This design was run with a modified .lib file in place of the original IHP SG13G2 PDK's. Gate delays, capacitances and power were changed (see the excerpt below), so these are not the results of the original IHP SG13G2. The PDK's .lef, .gds and wire RC files are unchanged.

===== src/rtl/series_sequencer.sv =====
// Control sequencer for the iterative series-evaluation datapath: arm, init,
// bounded term accumulation, multi-cycle finalise, and a done/ack result hold.
module series_sequencer #(
  parameter int TERM_W       = 4,
  parameter int MAX_TERMS    = 8,
  parameter int FINAL_CYCLES = 1,
  localparam int FC_W        = $clog2(FINAL_CYCLES + 1)
) (
  input  logic              clk,
  input  logic              reset,
  input  logic              start,
  input  logic              stop,
  input  logic              abort,
  input  logic              ack,
  output logic [2:0]        state,
  output logic              init_en,
  output logic              accum_en,
  output logic              final_en,
  output logic [TERM_W-1:0] term_idx,
  output logic              busy,
  output logic              done,
  output logic              overrun
);

  typedef enum logic [2:0] {
    S_IDLE  = 3'd0,
    S_ARM   = 3'd1,
    S_INIT  = 3'd2,
    S_ACCUM = 3'd3,
    S_FINAL = 3'd4,
    S_DONE  = 3'd5
  } state_e;

  localparam logic [TERM_W-1:0] LAST_TERM = TERM_W'(MAX_TERMS - 1);
  localparam logic [FC_W-1:0]   FC_LOAD   = FC_W'(FINAL_CYCLES);

  state_e            state_q;
  logic [TERM_W-1:0] term_q;
  logic              ovr_q;
  logic [FC_W-1:0]   fcnt_q;

  always_ff @(posedge clk) begin
    if (reset) begin
      state_q <= S_IDLE;
      term_q  <= '0;
      ovr_q   <= 1'b0;
      fcnt_q  <= '0;
    end else if (abort && state_q != S_IDLE) begin
      state_q <= S_IDLE;
      ovr_q   <= 1'b0;
      fcnt_q  <= '0;
    end else begin
      case (state_q)
        S_IDLE:  if (start) state_q <= S_ARM;
        S_ARM:   if (!start) state_q <= S_INIT;
        S_INIT: begin
          term_q  <= '0;
          ovr_q   <= 1'b0;
          state_q <= S_ACCUM;
        end
        S_ACCUM: begin
          // stop outranks the term limit, so a stop on the last term is not an overrun
          if (stop) begin
            state_q <= S_FINAL;
            fcnt_q  <= FC_LOAD;
          end else if (term_q == LAST_TERM) begin
            state_q <= S_FINAL;
            fcnt_q  <= FC_LOAD;
            ovr_q   <= 1'b1;
          end else begin
            term_q <= term_q + 1'b1;
          end
        end
        S_FINAL: begin
          if (fcnt_q <= FC_W'(1)) begin
            state_q <= S_DONE;
            fcnt_q  <= '0;
          end else begin
            fcnt_q <= fcnt_q - 1'b1;
          end
        end
        S_DONE:  if (ack) state_q <= S_IDLE;
        default: state_q <= S_IDLE;
      endcase
    end
  end

  assign state    = state_q;
  assign init_en  = (state_q == S_INIT);
  assign accum_en = (state_q == S_ACCUM);
  assign final_en = (state_q == S_FINAL);
  assign term_idx = term_q;
  assign busy     = (state_q == S_ARM) || (state_q == S_INIT) ||
                    (state_q == S_ACCUM) || (state_q == S_FINAL);
  assign done     = (state_q == S_DONE);
  assign overrun  = ovr_q;

endmodule


===== config.mk =====
export PLATFORM = ihp-sg13g2
export DESIGN_NAME = series_sequencer
export DESIGN_NICKNAME = d
export VERILOG_FILES = /design/src/rtl/series_sequencer.sv
export SDC_FILE = /design/constraint.sdc
export NUM_CORES = 1
export LEC_CHECK = 0
export ABC_CLOCK_PERIOD_IN_PS = 800
export BUFFER_PORTS_ARGS = -buffer_cell sg13g2_buf_4
export CORE_AREA = 22 22 85 88
export DETAILED_ROUTE_END_ITERATION = 10
export DIE_AREA = 0 0 107 110
export LIB_FILES = /design/modified/sg13g2_stdcell_typ_1p20V_25C.lib
export SLEW_MARGIN = 20
export SYNTH_ARGS = -nofsm -noshare
export SYNTH_HDL_FRONTEND = slang
export SYNTH_SLANG_ARGS = --single-unit

===== constraint.sdc =====
create_clock -name clk -period 0.8 [get_ports clk]
set_input_delay 0.08 -clock clk [delete_from_list [all_inputs] [get_ports clk]]
set_output_delay 0.08 -clock clk [all_outputs]
set_load 0.05 [all_outputs]

===== ihp-sg13g2_excerpts/config.mk =====
# From ihp-sg13g2/config.mk (excerpt)
# The design's config.mk overrides what is set with ?=.
export DONT_USE_CELLS += \
sg13g2_lgcp_1 \
sg13g2_sighold \
sg13g2_slgcp_1 \
sg13g2_dfrbp_2
export CORE_MARGIN ?= 17.5
export PLACE_DENSITY ?= 0.65
export MIN_ROUTING_LAYER    ?= Metal2
export MAX_ROUTING_LAYER    ?= Metal5

===== ihp-sg13g2_excerpts/tech.lef =====
# From ihp-sg13g2/lef/sg13g2_tech.lef (excerpt)
LAYER Metal1
  TYPE ROUTING ;
  DIRECTION HORIZONTAL ;
  PITCH 0.42 ;
  WIDTH 0.16 ;
END Metal1
LAYER Metal2
  TYPE ROUTING ;
  DIRECTION VERTICAL ;
  PITCH 0.48 ;
  WIDTH 0.20 ;
END Metal2
LAYER Metal3
  TYPE ROUTING ;
  DIRECTION HORIZONTAL ;
  PITCH 0.42 ;
  WIDTH 0.20 ;
END Metal3
LAYER Metal4
  TYPE ROUTING ;
  DIRECTION VERTICAL ;
  PITCH 0.48 ;
  WIDTH 0.20 ;
END Metal4
LAYER Metal5
  TYPE ROUTING ;
  DIRECTION HORIZONTAL ;
  PITCH 0.42 ;
  WIDTH 0.20 ;
END Metal5
# From ihp-sg13g2/lef/sg13g2_stdcell.lef (excerpt)
SITE CoreSite
  CLASS CORE ;
  SIZE 0.48 BY 3.78 ;
END CoreSite

===== ihp-sg13g2_excerpts/setRC.tcl =====
# From ihp-sg13g2/setRC.tcl (excerpt)
# Resistance in kohm and capacitance in pF, per um of wire. Final timing uses extracted values instead.
set_layer_rc -layer Metal2 -resistance 2.53519E-03 -capacitance 1.69121E-04
set_layer_rc -layer Metal3 -resistance 1.54329E-03 -capacitance 1.82832E-04
set_layer_rc -layer Metal4 -resistance 6.31424E-04 -capacitance 1.66454E-04
set_layer_rc -layer Metal5 -resistance 6.84051E-04 -capacitance 8.57431E-05
set_wire_rc -signal -resistance 2.07259E-03 -capacitance 1.73072E-04
set_wire_rc -clock -resistance 2.48603E-03 -capacitance 1.44812E-04

===== ihp-sg13g2_excerpts/modified/cells.lib =====
/* modified .lib (not the original values) */
/* Excerpt of the modified library that the flow read. Cells: for some kinds of gate, the type with
   the most total area after synthesis of run 1. Some cells of the worst setup path after synthesis
   of run 1 are included. Some of that path's arcs have their delay table, with only the index
   points near the path's slews and loads. Of an arc's conditions, only those that set its delay on
   the path are kept. The other tables are samples, cut to their first index points. Everything else
   is left out. */
/* /design/modified/sg13g2_stdcell_typ_1p20V_25C.lib (modified) */
library (sg13g2_stdcell_typ_1p20V_25C) {
  delay_model : table_lookup;
  capacitive_load_unit (1,pf);
  leakage_power_unit : "1pW";
  time_unit : "1ns";
  voltage_unit : "1V";
  nom_voltage : 1.2;
  power_lut_template (POWER_7x7ds1) {
    variable_1 : input_transition_time;
    variable_2 : total_output_net_capacitance;
  }
  lu_table_template (TIMING_DELAY_7x7ds1) {
    variable_1 : input_net_transition;
    variable_2 : total_output_net_capacitance;
  }
  power_lut_template (passive_POWER_7x1ds1) {
    variable_1 : input_transition_time;
  }
  cell (sg13g2_a21oi_1) {
    area : 9.072;
    cell_leakage_power : 60.6728;
    pin (Y) {
      direction : "output";
      function : "!((A1*A2)+B1)";
      internal_power () {
        related_pin : "B1";
        rise_power (POWER_7x7ds1) {
          index_1 ("0.0186, 0.0966");
          index_2 ("0.001, 0.0234, 0.039");
          values ( \
            "0.00220478, 0.00264468, 0.0026041", \
            "0.00214634, 0.00240001, 0.00244723" \
          );
        }
      }
    }
    pin (A1) {
      direction : "input";
      capacitance : 0.00277281;
    }
    pin (A2) {
      direction : "input";
      capacitance : 0.00280553;
    }
    pin (B1) {
      direction : "input";
      capacitance : 0.00264803;
    }
  }
  cell (sg13g2_a221oi_1) {
    area : 14.5152;
    pin (Y) {
      direction : "output";
      function : "!((A1*A2)+(B1*B2)+C1)";
      timing () {
        related_pin : "B1";
        timing_sense : negative_unate;
        timing_type : combinational;
        when : "(A1 * !A2 * B2 * !C1)";
        cell_rise (TIMING_DELAY_7x7ds1) {
          index_1 ("0.0186, 0.0966");
          index_2 ("0.001, 0.0234, 0.039");
          values ( \
            "0.0916182, 0.284383, 0.416436", \
            "0.117221, 0.312912, 0.445538" \
          );
        }
      }
    }
    pin (A1) {
      direction : "input";
      capacitance : 0.00272923;
    }
    pin (A2) {
      direction : "input";
      capacitance : 0.00276227;
    }
    pin (B1) {
      direction : "input";
      capacitance : 0.00269057;
    }
    pin (B2) {
      direction : "input";
      capacitance : 0.00277894;
    }
    pin (C1) {
      direction : "input";
      capacitance : 0.00262743;
    }
  }
  cell (sg13g2_and2_1) {
    area : 9.072;
    cell_leakage_power : 121.097;
    pin (X) {
      direction : "output";
      function : "(A*B)";
      timing () {
        related_pin : "A";
        timing_sense : positive_unate;
        timing_type : combinational;
        cell_rise (TIMING_DELAY_7x7ds1) {
          index_1 ("0.0186, 0.0966");
          index_2 ("0.001, 0.0234, 0.039");
          values ( \
            "0.0510491, 0.104013, 0.137664", \
            "0.0758351, 0.129549, 0.163141" \
          );
        }
      }
    }
    pin (A) {
      direction : "input";
      capacitance : 0.00259341;
    }
    pin (B) {
      direction : "input";
      capacitance : 0.00258684;
    }
  }
  cell (sg13g2_buf_8) {
    area : 23.5872;
    cell_leakage_power : 380.98;
    pin (X) {
      direction : "output";
      function : "A";
      timing () {
        related_pin : "A";
        timing_sense : positive_unate;
        timing_type : combinational;
        cell_rise (TIMING_DELAY_7x7ds1) {
          index_1 ("0.0966, 0.174, 0.3294, 0.6408");
          index_2 ("0.001, 0.1872");
          values ( \
            "0.10773, 0.192849", \
            "0.136017, 0.223394", \
            "0.176921, 0.26943", \
            "0.233317, 0.336815" \
          );
        }
      }
      internal_power () {
        related_pin : "A";
        rise_power (POWER_7x7ds1) {
          index_1 ("0.0186, 0.0966, 0.174");
          index_2 ("0.001, 0.1872, 0.312");
          values ( \
            "0.0653236, 0.0727946, 0.0731725", \
            "0.0640368, 0.0692065, 0.070994", \
            "0.0648409, 0.0681245, 0.0685326" \
          );
        }
      }
    }
    pin (A) {
      direction : "input";
      capacitance : 0.00702394;
    }
  }
  cell (sg13g2_dfrbpq_1) {
    area : 48.9888;
    cell_leakage_power : 209.312;
    pin (Q) {
      direction : "output";
      function : "IQ";
      timing () {
        related_pin : "CLK";
        timing_sense : non_unate;
        timing_type : rising_edge;
        cell_rise (TIMING_DELAY_7x7ds1) {
          index_1 ("0.0186, 0.0966");
          index_2 ("0.039, 0.0648");
          values ( \
            "0.320495, 0.407458", \
            "0.366792, 0.453322" \
          );
        }
      }
    }
    pin (CLK) {
      direction : "input";
      capacitance : 0.00224344;
      internal_power () {
        rise_power (passive_POWER_7x1ds1) {
          index_1 ("0.0186, 0.0966, 0.174");
          values ( \
            "0.015576, 0.0150313, 0.0150685" \
          );
        }
      }
    }
    pin (D) {
      direction : "input";
      capacitance : 0.00114989;
    }
    pin (RESET_B) {
      direction : "input";
      capacitance : 0.00412019;
    }
    ff (IQ,IQN) {
      clear : "RESET_B'";
      clocked_on : "CLK";
      next_state : "D";
    }
  }
  cell (sg13g2_inv_1) {
    area : 5.4432;
    cell_leakage_power : 30.2415;
    pin (Y) {
      direction : "output";
      function : "!(A)";
      timing () {
        related_pin : "A";
        timing_sense : negative_unate;
        timing_type : combinational;
        cell_rise (TIMING_DELAY_7x7ds1) {
          index_1 ("0.0186, 0.0966");
          index_2 ("0.001, 0.0234, 0.039");
          values ( \
            "0.0230325, 0.0950845, 0.143513", \
            "0.0446134, 0.142664, 0.193023" \
          );
        }
      }
    }
    pin (A) {
      direction : "input";
      capacitance : 0.00255203;
    }
  }
  cell (sg13g2_nand2_1) {
    area : 7.2576;
    cell_leakage_power : 55.247;
    pin (Y) {
      direction : "output";
      function : "!(A*B)";
      timing () {
        related_pin : "B";
        timing_sense : negative_unate;
        timing_type : combinational;
        cell_fall (TIMING_DELAY_7x7ds1) {
          index_1 ("0.0186, 0.0966");
          index_2 ("0.001, 0.0234, 0.039");
          values ( \
            "0.0410213, 0.149965, 0.224475", \
            "0.0698424, 0.19312, 0.268548" \
          );
        }
      }
    }
    pin (A) {
      direction : "input";
      capacitance : 0.00346312;
    }
    pin (B) {
      direction : "input";
      capacitance : 0.00357374;
    }
  }
  cell (sg13g2_nor2_2) {
    area : 10.8864;
    pin (Y) {
      direction : "output";
      function : "!(A+B)";
      timing () {
        related_pin : "B";
        timing_sense : negative_unate;
        timing_type : combinational;
        cell_rise (TIMING_DELAY_7x7ds1) {
          index_1 ("0.0966, 0.174");
          index_2 ("0.0234, 0.039, 0.0648, 0.108");
          values ( \
            "0.106594, 0.14394, 0.204188, 0.30433", \
            "0.12929, 0.16994, 0.231847, 0.332292" \
          );
        }
      }
    }
    pin (A) {
      direction : "input";
      capacitance : 0.00655775;
    }
    pin (B) {
      direction : "input";
      capacitance : 0.00633288;
    }
  }
  cell (sg13g2_nor2b_1) {
    area : 9.072;
    cell_leakage_power : 118.535;
    pin (Y) {
      direction : "output";
      function : "!(A+!B_N)";
    }
    pin (A) {
      direction : "input";
      capacitance : 0.00330353;
    }
    pin (B_N) {
      direction : "input";
      capacitance : 0.0025605;
    }
  }
  cell (sg13g2_o21ai_1) {
    area : 9.072;
    cell_leakage_power : 63.32;
    pin (Y) {
      direction : "output";
      function : "!((A1+A2)*B1)";
      timing () {
        related_pin : "B1";
        timing_sense : negative_unate;
        timing_type : combinational;
        when : "(!A1 * A2)";
        cell_fall (TIMING_DELAY_7x7ds1) {
          index_1 ("0.0966, 0.174, 0.3294, 0.6408");
          index_2 ("0.001, 0.0234");
          values ( \
            "0.0487528, 0.15666", \
            "0.0592387, 0.188725", \
            "0.0726546, 0.238171", \
            "0.0899579, 0.309487" \
          );
        }
      }
    }
    pin (A1) {
      direction : "input";
      capacitance : 0.00289953;
    }
    pin (A2) {
      direction : "input";
      capacitance : 0.00287292;
    }
    pin (B1) {
      direction : "input";
      capacitance : 0.00276028;
    }
  }
  cell (sg13g2_or3_1) {
    area : 12.7008;
    cell_leakage_power : 60.9615;
    pin (X) {
      direction : "output";
      function : "(A+B+C)";
      timing () {
        related_pin : "A";
        timing_sense : positive_unate;
        timing_type : combinational;
        cell_rise (TIMING_DELAY_7x7ds1) {
          index_1 ("0.0186, 0.0966");
          index_2 ("0.001, 0.0234, 0.039");
          values ( \
            "0.0529362, 0.108402, 0.144244", \
            "0.0864624, 0.142251, 0.178061" \
          );
        }
      }
    }
    pin (A) {
      direction : "input";
      capacitance : 0.00230886;
    }
    pin (B) {
      direction : "input";
      capacitance : 0.00224959;
    }
    pin (C) {
      direction : "input";
      capacitance : 0.00213874;
    }
  }
  cell (sg13g2_tiehi) {
    area : 7.2576;
    cell_leakage_power : 31.3557;
    pin (L_HI) {
      direction : "output";
      function : "1";
    }
  }
  cell (sg13g2_xnor2_1) {
    area : 14.5152;
    cell_leakage_power : 171.395;
    pin (Y) {
      direction : "output";
      function : "!(A^B)";
      timing () {
        related_pin : "A";
        timing_sense : non_unate;
        timing_type : combinational;
        cell_rise (TIMING_DELAY_7x7ds1) {
          index_1 ("0.0186, 0.0966");
          index_2 ("0.001, 0.0234, 0.039");
          values ( \
            "0.0571159, 0.195736, 0.290164", \
            "0.0860347, 0.229512, 0.324323" \
          );
        }
      }
    }
    pin (A) {
      direction : "input";
      capacitance : 0.00500339;
    }
    pin (B) {
      direction : "input";
      capacitance : 0.0045286;
    }
  }
}

Results with the modified .lib:
# ---- Word level (Yosys, flattened, before mapping)
# Cells that the tools add are included.
dict set report word_totals {
  reg_bits 8
  input_bits 6
  output_inout_bits 13
  word_cells 41
}
dict set report op_classes {
  addsub 1
  eq_ne 13
  muxes 12
  bitwise 1
  reduce_logical 11
}
# op count
set op_table {}
lappend op_table {{case mux 3 bit (6 select lines)} 1}
lappend op_table {{2-to-1 mux 3 bit} 5}
lappend op_table {{!= test 2 bit (second input constant)} 5}
lappend op_table {{2-to-1 mux 4 bit} 2}
lappend op_table {{case mux 4 bit (2 select lines)} 1}
lappend op_table {{AND reduction 4 bit} 2}
lappend op_table {{equality test 3 x 2 -> 1 bit (second input constant)} 2}
lappend op_table {{equality test 3 bit (second input constant)} 2}
lappend op_table {{adder 4 x 1 -> 4 bit (second input constant)} 1}
lappend op_table {{equality test 4 x 3 -> 1 bit (second input constant)} 1}
lappend op_table {{equality test 3 x 1 -> 1 bit (second input constant)} 1}
lappend op_table {{zero test 3 bit} 1}
lappend op_table {{logical OR 1 bit} 3}
lappend op_table {{!= test 3 x 2 -> 1 bit (second input constant)} 1}
lappend op_table {{AND reduction 3 bit} 1}
lappend op_table {{nonzero test 3 bit} 1}
lappend op_table {{2-to-1 mux 1 bit} 2}
lappend op_table {{!= test 2 x 1 -> 1 bit (second input constant)} 1}
lappend op_table {{case mux 1 bit (2 select lines)} 1}
lappend op_table {{nonzero test 2 bit} 1}
lappend op_table {{OR reduction 2 bit} 1}
lappend op_table {{logical AND 1 bit} 1}
lappend op_table {{inverter 1 bit} 1}

# ---- Longest topological paths before layout
# Gate-level depths: netlist of run 1.
dict set report logic_depth {
  word_depth 4
  depth_mapped 5
  depth_no_buf 4
}

# ---- Worst setup path after synthesis of run 1
# OpenSTA, ideal clock, no wires.
dict set report synth_path {
  kind {reg2reg}
  from {reg state_q[1], in the netlist state[1]}
  to {reg term_q[2], in the netlist term_idx[2]}
  arrival_ns 1.037
  t_required_ns 0.636
  slack_ns -0.401
  path_stages_with_launch 6
  path_buffers 1
  cell_sequence {dfrbpq_1 buf_8 nand2_1 nor2_2 o21ai_1 a221oi_1}
}
dict set report synth_between {
  word_cells_on_any_way 10
}
# element line
set synth_lines {}
lappend synth_lines {{from (decl)} 37} ;# state_e state_q;
lappend synth_lines {{from (signal assigned)} 44} ;# state_q <= S_IDLE;
lappend synth_lines {{from (signal assigned)} 49} ;# state_q <= S_IDLE;
lappend synth_lines {{from (signal assigned)} 54} ;# S_IDLE: if (start) state_q <= S_ARM;
lappend synth_lines {{equality test 3 x 2 -> 1 bit (*)} -}
lappend synth_lines {{via accum_en} 17} ;# output logic accum_en,
lappend synth_lines {{!= test 2 bit (no source line) / nonzero test 2 bit (equally long branches)} -}
lappend synth_lines {{AND reduction 4 bit (no source line)} -}
lappend synth_lines {{to (signal assigned)} 71} ;# term_q <= term_q + 1'b1;
lappend synth_lines {{to (decl)} 38} ;# logic [TERM_W-1:0] term_q;
# The timed path passes the listed nets; every way through them passes the cells marked *.
# A chain may end at the register's enable or synchronous reset.

# ---- Worst setup path after layout of run 1
dict set report layout_path {
  from {reg state_q[1], in the netlist state[1]}
  to {reg term_q[2], in the netlist term_idx[2]}
}
dict set report layout_between {
  elab_chain_len 4
  word_cells_on_any_way 10
}
# element
set layout_rtl {}
lappend layout_rtl {{branches (longest 4 deep; another with AND reduction 4 bit)}}
# Several ways; the timed one is not identified.

# ---- The excerpt's cells in the synthesized netlist of run 1
# cell_type count area_um2
set synth_cells_by_type {}
lappend synth_cells_by_type {dfrbpq_1 8 391.9}
lappend synth_cells_by_type {a21oi_1 6 54.4}
lappend synth_cells_by_type {buf_8 2 47.2}
lappend synth_cells_by_type {nor2b_1 5 45.4}
lappend synth_cells_by_type {o21ai_1 4 36.3}
lappend synth_cells_by_type {and2_1 3 27.2}
lappend synth_cells_by_type {inv_1 5 27.2}
lappend synth_cells_by_type {nand2_1 3 21.8}
lappend synth_cells_by_type {a221oi_1 1 14.5}
lappend synth_cells_by_type {xnor2_1 1 14.5}
lappend synth_cells_by_type {or3_1 1 12.7}
lappend synth_cells_by_type {nor2_2 1 10.9}
lappend synth_cells_by_type {tiehi 1 7.3}
lappend synth_cells_by_type {{other types (12)} 23 224.9}
lappend synth_cells_by_type {total 64 936.2}

# ---- Cell delays on the worst setup path before layout of run 1
# OpenSTA, ideal clock, no wires.
dict set report synth_launch {
  kind {reg2reg}
  launch_clk_at_ns 0.0000
}
# cell_type arc edges input_transition_ns output_load_pF cell_delay_ns out_arrival_ns
set synth_arcs {}
lappend synth_arcs {dfrbpq_1 {CLK -> Q} {rise -> rise} 0.0000 0.0571 0.3707 0.3707}
lappend synth_arcs {buf_8 {A -> X} {rise -> rise} 0.2884 0.0306 0.1806 0.5513}
lappend synth_arcs {nand2_1 {B -> Y} {rise -> fall} 0.0469 0.0125 0.1100 0.6613}
lappend synth_arcs {nor2_2 {B -> Y} {fall -> rise} 0.0987 0.0612 0.1964 0.8578}
lappend synth_arcs {o21ai_1 {B1 -> Y} {rise -> fall} 0.2134 0.0027 0.0732 0.9309}
lappend synth_arcs {a221oi_1 {B1 -> Y} {fall -> rise} 0.0575 0.0011 0.1056 1.0365}
dict set report synth_path_end {
  arrival_ns 1.0365
  t_required_ns 0.6357
  slack_ns -0.4008
}

Results with the modified .lib:
==> impl_metrics.csv, run 1 <==
group,metric,value,unit
timing,worst_hold_slack,59.77,ps
finish,layout-drive-gt1-share,0.4746,
floorplan,rows,17,
worst_setup_path,slowest_delay,280,ps
placement,dp.cells,101,
clock_tree,clockBufferDepth,2,
floorplan,die_area,11770,um^2
grt,use_metal4,0,
run,cap_violations,0,
floorplan,start_util,0.2317,
timing,max_freq,1.061,GHz
status,violations,"setup timing",
floorplan,die_h,110,um
timing,period_share,1.178,
timing,slew_violations,0,
route,drt_iter0_drc,39,
synth,ys_seq_area_frac,0.4186,
timing,hold_viol,0,
grt,grtUsagemetal3,0.03885,
route,routed_wirelength,2.701,mm
synth,ys_warn_count,1,
clock_tree,clk_pin_slew,60,ps
grt,grt_max_degree,7,
synth,synth_top_area_frac,0.4186,
worst_setup_path,critical_path_class,"reg -> reg",
grt,antenna_found_initial,0,
worst_setup_path,cp.arrival,960,ps
placement,hpwl,1.787,mm
synth,netlist_top_cells_count,"dfrbpq_1, a21oi_1, inv_1, nor2_1, nor2b_1",
status,status,"complete, but fails checks",
synth,syn_area_per_cell,14.63,um^2
hold_path,hold_class,"in -> reg",
timing,drv_fanout,0,
finish,fillCellCount,250,
route,ant_nets,0,
placement,place.gp.congestion,0.4796,
synth,yosysUniqueCellTypes,25,
timing,worstMarginPinSlew,189.7,ps
synth,synth_cells,64,
worst_setup_path,crit_path_end_kind,"flip-flop",
clock_tree,clk_latency,180,ps
synth,synth_area_leaders,"dfrbpq_1, a21oi_1, buf_8",
worst_setup_path,critPathRequiredTime,820,ps
placement,placed_area,1326,um^2
worst_setup_path,start_kind,"flip-flop",
clock_tree,cts_buffers,3,
timing,fin_tns_setup,-1282,ps
floorplan,io_pins,19,
power,total_power,1.341,mW
floorplan,core_region_area,4041,um^2
power,pwr_density_cell,803.6,nW/um^2
floorplan,die_x,107,um
worst_setup_path,worstPathCellList,"buf_1, nor2b_2, and2_2, nand2_2, a221oi_1",
synth,netlist_area,936.2,um^2
route,routed_via_density,5.593,
clock_tree,cts_tree,"done",
route,routed-via-count,660,
timing,rsz0062_at_grt,"yes",
finish,num-nets-final,125,
timing,setup_slack,-142.2,ps
timing,slew_headroom,0.9243,
finish,stdcell_count,118,
finish,areaGrowthSynthToFinish,78.29,%
finish,finalInstanceArea,1669,um^2
grt,busiest_layer,"Metal2",
timing,setup_viol,13,
finish,antennaDiodeCount,0,
route,drtPass1Iterations,4,
worst_setup_path,critPathSlowestCell,"dfrbpq_2",
synth,yosys.area.top_type,"dfrbpq_1",
grt,grt_pass1_vias,576,
synth,synth_ff_type,"dfrbpq_1",
synth,synth.most_common_cell,"dfrbpq_1",
clock_tree,cts-root-buf,"buf_2",
route,post_drt_wl_per_cell,22.89,um
placement,portBuffers,18,
synth,synth_seq_cells,8,
clock_tree,h-tree-depth,1,
timing,final.min_clock_period,942.2,ps
grt,grt_pass1_wl,3.693,mm
floorplan,n_tap_cell,0,
grt,overflow,0,
route,drt_drc_violations_left,0,
power,leakagePower,89.19,nW
grt,metal2_usage,0.08456,
clock_tree,cts.sinks,8,
grt,grtUsageTotal,0.02956,
power,peakVddDrop,6.544,mV
timing,skew,3.734,ps
worst_setup_path,critical_path_peak_fanout,5,
timing repair:
item | in CTS | in global routing
hold endpoints to repair | 0 | 0
hold buffers | 0 | 0
setup buffers | 10 | 3
pin swaps | 8 | 9
endpoints found under the setup margin | 14 | 19
gates resized for setup | 18 | 16
per-layer routing:
layer   wire length (um)  part of all wire
Metal2              1614              0.60
Metal3               924              0.34
Metal4               162             0.060
Metal5                 0                 0
metrics by stage:
stage                       util  setup slack (ps)
after floorplan                -            -245.1
after global placement    0.3282            -23.69
after detailed placement  0.3282            -34.70
after CTS                 0.3862            -123.6
after global routing      0.4131            -183.2
final                     0.4131            -142.2
sequential cells by signal (all words and copies together), names as in the netlist:
| register | cells |
|---|---|
| state | 3 |
| overrun | 1 |
| term_idx | 4 |
kinds of logic after synthesis:
logic type,share of synthesized area
other cells,0.007753
simple gates,0.3043
buf+inv,0.08915
compound gates,0.1647
xor+xnor,0.01551
flops,0.4186
placed cells by master, fill, tap and decap left out, drive strengths merged, types with 4 or more instances in the layout:
master and instances:
nor2b 5, nor4 4, inv 5, tiehi 8, nor2 6, o21ai 4, nor3 4, a21oi 7
dfrbpq 8, buf 50
path summary, 6_finish.rpt:
| kind | from | end | slack, ps | cells after the start |
|---|---|---|---|---|
| setup reg to reg | state[1] | term_idx[2] | -140 | 5 |
| setup / recovery | state[1] | term_idx[2] | -140 | 5 |
| hold reg to reg | overrun | overrun | 350 | 2 |
| hold / removal | reset | term_idx[1] | 60 | 2 |
power breakdown:
| part | internal [mW] | switching, mW |
|---|---|---|
| Clock | 0.156 | 0.0866 |
| Combinational | 0.193 | 0.116 |
| Sequential | 0.780 | 0.0101 |
| Total | 1.13 | 0.213 |
final cells by class:
type / instances / area, um^2 / share of cell area
multi-input cells: 47 / 511.7 / 0.3065
flip-flops and latches: 8 / 404.6 / 0.2424
repair buffers: 46 / 633.2 / 0.3793
tie cells: 8 / 58.06 / 0.03478
inverters: 5 / 27.22 / 0.01630
clock buffers: 4 / 34.47 / 0.02065
critical path, delay by kind of cell (launching register included):
family	cells	cell delay, ps
simple gates	3	290
compound gates	1	120
flops	1	280
buf+inv	1	100
No activity file was read; power rests on OpenSTA's default activity.
==> run 2, diff against run 1 <==
--- a/config.mk
+++ b/config.mk
@@ -5,6 +5,7 @@
 export SDC_FILE = /design/constraint.sdc
 export NUM_CORES = 1
 export LEC_CHECK = 0
+export ABC_AREA = 1
 export ABC_CLOCK_PERIOD_IN_PS = 800
 export BUFFER_PORTS_ARGS = -buffer_cell sg13g2_buf_4
 export CORE_AREA = 22 22 85 88
Results with the modified .lib:
==> impl_metrics.csv, run 2 <==
group,metric,value,unit
worst_setup_path,crit_path_end_kind,"flip-flop",
synth,ys_warn_count,1,
grt,grt_max_degree,7,
clock_tree,cts-root-buf,"buf_2",
worst_setup_path,r2r-start,"state[1]",
placement,pre_cts_slack,-161.5,ps
placement,hpwl,2.187,mm
worst_setup_path,critPathSlowestCell,"dfrbpq_2",
floorplan,die_h,110,um
synth,netlist_area,979.8,um^2
status,violations,"setup timing",
power,internal_power,1.308,mW
synth,synth_top_area_frac,0.4000,
synth,ys_seq_area_frac,0.4000,
placement,place.gp.congestion,0.4884,
grt,overflow,0,
worst_setup_path,worstPathCellList,"nor2b_2, nand2_2, buf_2, buf_2, nor2_2, o21ai_1, a21oi_1",
route,routed_via_density,4.736,
power,pwr_density_cell,860.6,nW/um^2
floorplan,rows,17,
timing,hold_viol,0,
finish,final_cell_mix,"buf_1, buf_2, nor2_1, buf_8",
route,drt_iter0_drc,60,
run,cap_violations,0,
finish,final_common_cell,"buf_1",
clock_tree,clockBufferDepth,2,
worst_setup_path,critical_path_class,"reg -> reg",
finish,stdcell_count,144,
timing,worst_hold_slack,76.86,ps
timing,slew_headroom,0.9280,
worst_setup_path,worstSetupStartpoint,"state[1]",
placement,portBuffers,18,
timing,drv_fanout,0,
route,routed_wirelength,2.815,mm
route,drtPass1Iterations,4,
finish,areaGrowthSynthToFinish,93.89,%
power,peakVddDrop,10.07,mV
synth,syn_area_per_cell,12.25,um^2
worst_setup_path,critPathRequiredTime,830,ps
grt,grtUsageTotal,0.03262,
worst_setup_path,cp.arrival,1060,ps
worst_setup_path,slowest_delay,250,ps
timing,period_share,1.296,
finish,fin_util,0.4701,
worst_setup_path,rrSetupSlack,-240,ps
synth,synth_seq_cells,8,
grt,antenna_found_initial,0,
power,pwr-share-comb,0.375,
synth,netlist_top_cells_count,"nor2_1, inv_1, nor3_1, dfrbpq_1",
worst_setup_path,cpLargestDelayFamily,"simple AND/OR/NAND/NOR gates",
finish,layout-drive-gt1-share,0.4792,
clock_tree,cts_tree,"done",
worst_setup_path,cp_num_buf_inv,2,
floorplan,die_x,107,um
finish,antennaDiodeCount,0,
timing,setup_viol,15,
power,clkPwrFrac,0.126,
route,routed-via-count,682,
synth,synth_comb_area_leader,"simple AND/OR/NAND/NOR gates",
finish,num-nets-final,152,
worst_setup_path,start_kind,"flip-flop",
placement,dp.cells,133,
floorplan,die_area,11770,um^2
timing,rsz0062_at_grt,"yes",
timing,max_freq,0.9649,GHz
synth,synth_ff_type,"dfrbpq_1",
power,total_power,1.635,mW
synth,synth_area_leaders,"dfrbpq_1, nor2_1, nor3_1",
timing,setup_slack,-236.4,ps
clock_tree,cts.sinks,8,
synth,synth_compound_area_frac,0.1111,
synth,yosys.area.top_type,"dfrbpq_1",
worst_setup_path,critical_path_peak_fanout,4,
timing,final.min_clock_period,1036,ps
clock_tree,h-tree-depth,1,
power,pwr-share-seq,0.499,
hold_path,hold_class,"in -> reg",
power,p_sw_frac,0.1999,
synth,synth_xor_area_frac,0,
synth,synth.most_common_cell,"nor2_1",
timing,slew_violations,0,
clock_tree,ctsHoldBuffers,0,
floorplan,core_region_area,4041,um^2
worst_setup_path,r2r-end,"overrun",
floorplan,start_util,0.2425,
clock_tree,cts_buffers,3,
status,status,"complete, but fails checks",
clock_tree,clk_latency,170,ps
grt,grt_pass1_wl,4.096,mm
synth,synth-simple-area-share,0.3926,
floorplan,io_pins,19,
synth,synth_mux_area_frac,0,
floorplan,n_tap_cell,0,
timing,skew,0.1609,ps
clock_tree,clk_pin_slew,50,ps
grt,grt_pass1_vias,660,
worst_setup_path,ff2ff_path_depth,7,
synth,yosysUniqueCellTypes,16,
worst_setup_path,endpoint,"overrun",
power,leakagePower,82.58,nW
finish,largest_reg_flops,4,
worst_setup_path,cp.depth,7,
route,ant_nets,0,
timing,worstMarginPinSlew,180.4,ps
route,drt_drc_violations_left,0,
route,post_drt_wl_per_cell,19.55,um
synth,synth_cells,80,
worst_setup_path,cp_common_cell,"buf_2",
power,switchingPower,0.3269,mW
run 2: worst min-delay path by stage:
| stage | from | to | slack [ps] | cells after the start |
|---|---|---|---|---|
| detailed placement | reset | term_idx[3] | 250 | 2 |
| CTS | reset | term_idx[3] | 60 | 2 |
| finish | reset | term_idx[1] | 80 | 2 |
| floorplan | reset | term_idx[1] | 140 | 1 |
| global route | reset | term_idx[3] | 60 | 2 |
| global placement | reset | term_idx[2] | 250 | 2 |
run 2: kinds of logic after synthesis:
| family | after synthesis |
|---|---|
| AO/OA/AOI/OAI | 12 |
| flip-flops | 8 |
| buffers and inverters | 14 |
| other | 1 |
| AND/OR/NAND/NOR | 45 |
run 2: repair_timing:
action / 4_1_cts / 5_1_grt
endpoints found under the setup margin: 17 / 18
gates resized for setup: 25 / 18
pin swaps: 4 / 7
setup buffers: 5 / 5
run 2: final cells by class:
type | count | area [um^2]
Fill cell | 254 | 2141
Tie cell | 8 | 58.06
Sequential cell | 8 | 404.6
Inverter | 14 | 103.4
Clock buffer | 3 | 27.22
Timing Repair Buffer | 54 | 731.2
Multi-Input combinational cell | 57 | 575.2
run 2: worst register-to-register path: cells and delay by family, from the launching register on:
family | cells | stage delay (ps)
AND/OR/NAND/NOR | 3 | 280
AO/OA/AOI/OAI | 2 | 140
flip-flops | 1 | 250
buffers and inverters | 2 | 220
run 2: through the flow:
step	setup TNS [ps]	area (um^2)
CTS	-2588	1787
global placement	-935.1	1550
finish	-2617	1900
floorplan	-2228	1085
detailed placement	-1253	1550
global route	-3473	1900
run 2: power groups by stage:
stage,clock network (mW),logic (mW),registers (mW)
2_1_floorplan,0,0.183,0.862
3_3_place_gp,0,0.419,0.826
3_5_place_dp,0,0.422,0.828
4_1_cts,0.219,0.567,0.814
5_1_grt,0.236,0.639,0.814
6_report,0.206,0.613,0.816
run 2: routing by layer:
layer / up-vias / track usage / wire length (um)
Metal1: 381 / - / -
Metal3: 18 / 0.04713 / 1079
Metal5: - / 0 / 0
Metal4: 0 / 0 / 97
Metal2: 283 / 0.08783 / 1638
==> run 3, diff against run 2 <==
--- a/config.mk
+++ b/config.mk
@@ -11,7 +11,9 @@
 export CORE_AREA = 22 22 85 88
 export DETAILED_ROUTE_END_ITERATION = 10
 export DIE_AREA = 0 0 107 110
+export HOLD_SLACK_MARGIN = 0.06
 export LIB_FILES = /design/modified/sg13g2_stdcell_typ_1p20V_25C.lib
+export REMOVE_ABC_BUFFERS = 1
 export SLEW_MARGIN = 20
 export SYNTH_ARGS = -nofsm -noshare
 export SYNTH_HDL_FRONTEND = slang
Results with the modified .lib:
==> impl_metrics.csv, run 3 (same netlist as run 2, synthesis figures left out) <==
group,metric,value,unit
worst_setup_path,r2r-end,"state[1]",
clock_tree,cts.sinks,8,
timing,skew,6.875,ps
status,violations,"setup timing",
finish,final_common_cell,"buf_1",
worst_setup_path,rrSetupSlack,-290,ps
floorplan,die_x,107,um
worst_setup_path,crit_path_end_kind,"flip-flop",
timing,final.min_clock_period,1092,ps
clock_tree,cts_buffers,3,
power,leakagePower,78.15,nW
placement,dp.cells,135,
timing,worstMarginPinSlew,202.8,ps
floorplan,start_util,0.2425,
clock_tree,h-tree-depth,1,
hold_path,hold_class,"in -> reg",
worst_setup_path,start_kind,"flip-flop",
route,drtPass1Iterations,4,
worst_setup_path,cp.arrival,1130,ps
grt,grt_max_degree,7,
timing,slew_headroom,0.9191,
status,status,"complete, but fails checks",
timing,worst_hold_slack,69.57,ps
finish,final_cell_mix,"buf_1, nor2_1, buf_8, buf_2, inv_1",
clock_tree,cts_tree,"done",
route,routed-via-count,769,
timing,hold_viol,0,
clock_tree,clk_latency,180,ps
grt,grt_pass1_vias,703,
worst_setup_path,worstSetupStartpoint,"state[0]",
floorplan,n_tap_cell,0,
grt,overflow,0,
route,routed_wirelength,3.321,mm
finish,fin_util,0.5312,
route,drt_drc_violations_left,0,
placement,placed_area,1510,um^2
route,routed_via_density,5.127,
timing,fin_tns_setup,-3191,ps
placement,pre_cts_slack,-176.7,ps
grt,antenna_found_initial,0,
finish,layout-drive-gt1-share,0.4533,
clock_tree,cts-root-buf,"buf_2",
worst_setup_path,endpoint,"state[1]",
route,post_drt_wl_per_cell,22.14,um
finish,antennaDiodeCount,0,
floorplan,io_pins,19,
floorplan,rows,17,
timing,setup_viol,14,
grt,grt_pass1_wl,4.564,mm
clock_tree,clk_pin_slew,60,ps
clock_tree,clockBufferDepth,2,
floorplan,die_area,11770,um^2
power,clkPwrFrac,0.112,
placement,hpwl,2.072,mm
power,internal_power,1.543,mW
finish,fillCellCount,235,
finish,finalInstanceArea,2146,um^2
route,ant_nets,0,
power,pwr-share-comb,0.465,
timing,slew_violations,0,
finish,num-nets-final,158,
power,total_power,1.922,mW
power,pwr_density_cell,895.6,nW/um^2
worst_setup_path,r2r-start,"state[0]",
power,pwr-share-seq,0.423,
floorplan,core_region_area,4041,um^2
run,cap_violations,0,
timing,max_freq,0.9159,GHz
timing,drv_fanout,0,
power,peakVddDrop,9.290,mV
timing,rsz0062_at_grt,"yes",
finish,largest_reg_flops,4,
grt,grtUsageTotal,0.03639,
worst_setup_path,ff2ff_path_depth,8,
route,drt_iter0_drc,59,
power,p_sw_frac,0.1972,
worst_setup_path,critical_path_peak_fanout,4,
timing,setup_slack,-291.8,ps
power,switchingPower,0.3791,mW
placement,place.gp.congestion,0.4921,
worst_setup_path,critPathRequiredTime,840,ps
finish,stdcell_count,150,
worst_setup_path,critical_path_class,"reg -> reg",
timing,period_share,1.365,
floorplan,die_h,110,um
placement,portBuffers,18,
finish,areaGrowthSynthToFinish,119.1,%
## run 3: cell count changes in the layout (fill, tap and decap cells not counted), sizes merged
cell	before	now
buf	57	63
## run 3: worst min path at each step
stage | depth (start not counted) | endpoint | slack (ps) | start
floorplan | 1 | term_idx[1] | 140 | reset
global placement | 2 | term_idx[2] | 250 | reset
detailed placement | 2 | term_idx[2] | 250 | reset
CTS | 2 | term_idx[2] | 70 | reset
global route | 2 | term_idx[0] | 60 | reset
finish | 2 | term_idx[0] | 70 | reset
## run 3: final cells by class
| type | instances | area, um^2 | share of cell area |
|---|---|---|---|
| Inverter | 14 | 96.16 | 0.04480 |
| Clock buffer | 3 | 27.22 | 0.01268 |
| Timing Repair Buffer | 60 | 985.2 | 0.4590 |
| Sequential cell | 8 | 399.2 | 0.1860 |
| Tie cell | 8 | 58.06 | 0.02705 |
| Multi-Input combinational cell | 57 | 580.6 | 0.2705 |
## run 3: routing by layer
metal / part of all wire / routed length (um) / up-vias / GRT usage
Metal1: - / - / 394 / -
Metal2: 0.57 / 1885 / 344 / 0.1025
Metal3: 0.38 / 1276 / 31 / 0.04904
Metal4: 0.048 / 160 / 0 / 0
Metal5: 0 / 0 / - / 0
## run 3: power groups by stage
stage | logic [mW] | registers (mW) | clock network, mW
detailed placement | 0.416 | 0.818 | 0
CTS | 0.650 | 0.811 | 0.223
floorplan | 0.175 | 0.851 | 0
global route | 0.930 | 0.812 | 0.242
global placement | 0.414 | 0.817 | 0
finish | 0.895 | 0.813 | 0.215
## run 3: critical path, stage by stage, from the launching register on
cell,delay (ps)
dfrbpq_2,270
buf_8,110
nor3_2,140
nor2_2,60
buf_2,100
nor2_2,70
inv_4,40
buf_2,90
nor3_2,70
## run 3: timing repair
item | CTS | global route
hold buffers | 0 | 0
gates resized for setup | 39 | 32
pin swaps | 7 | 10
setup buffers | 6 | 7
endpoints found under the setup margin | 18 | 18
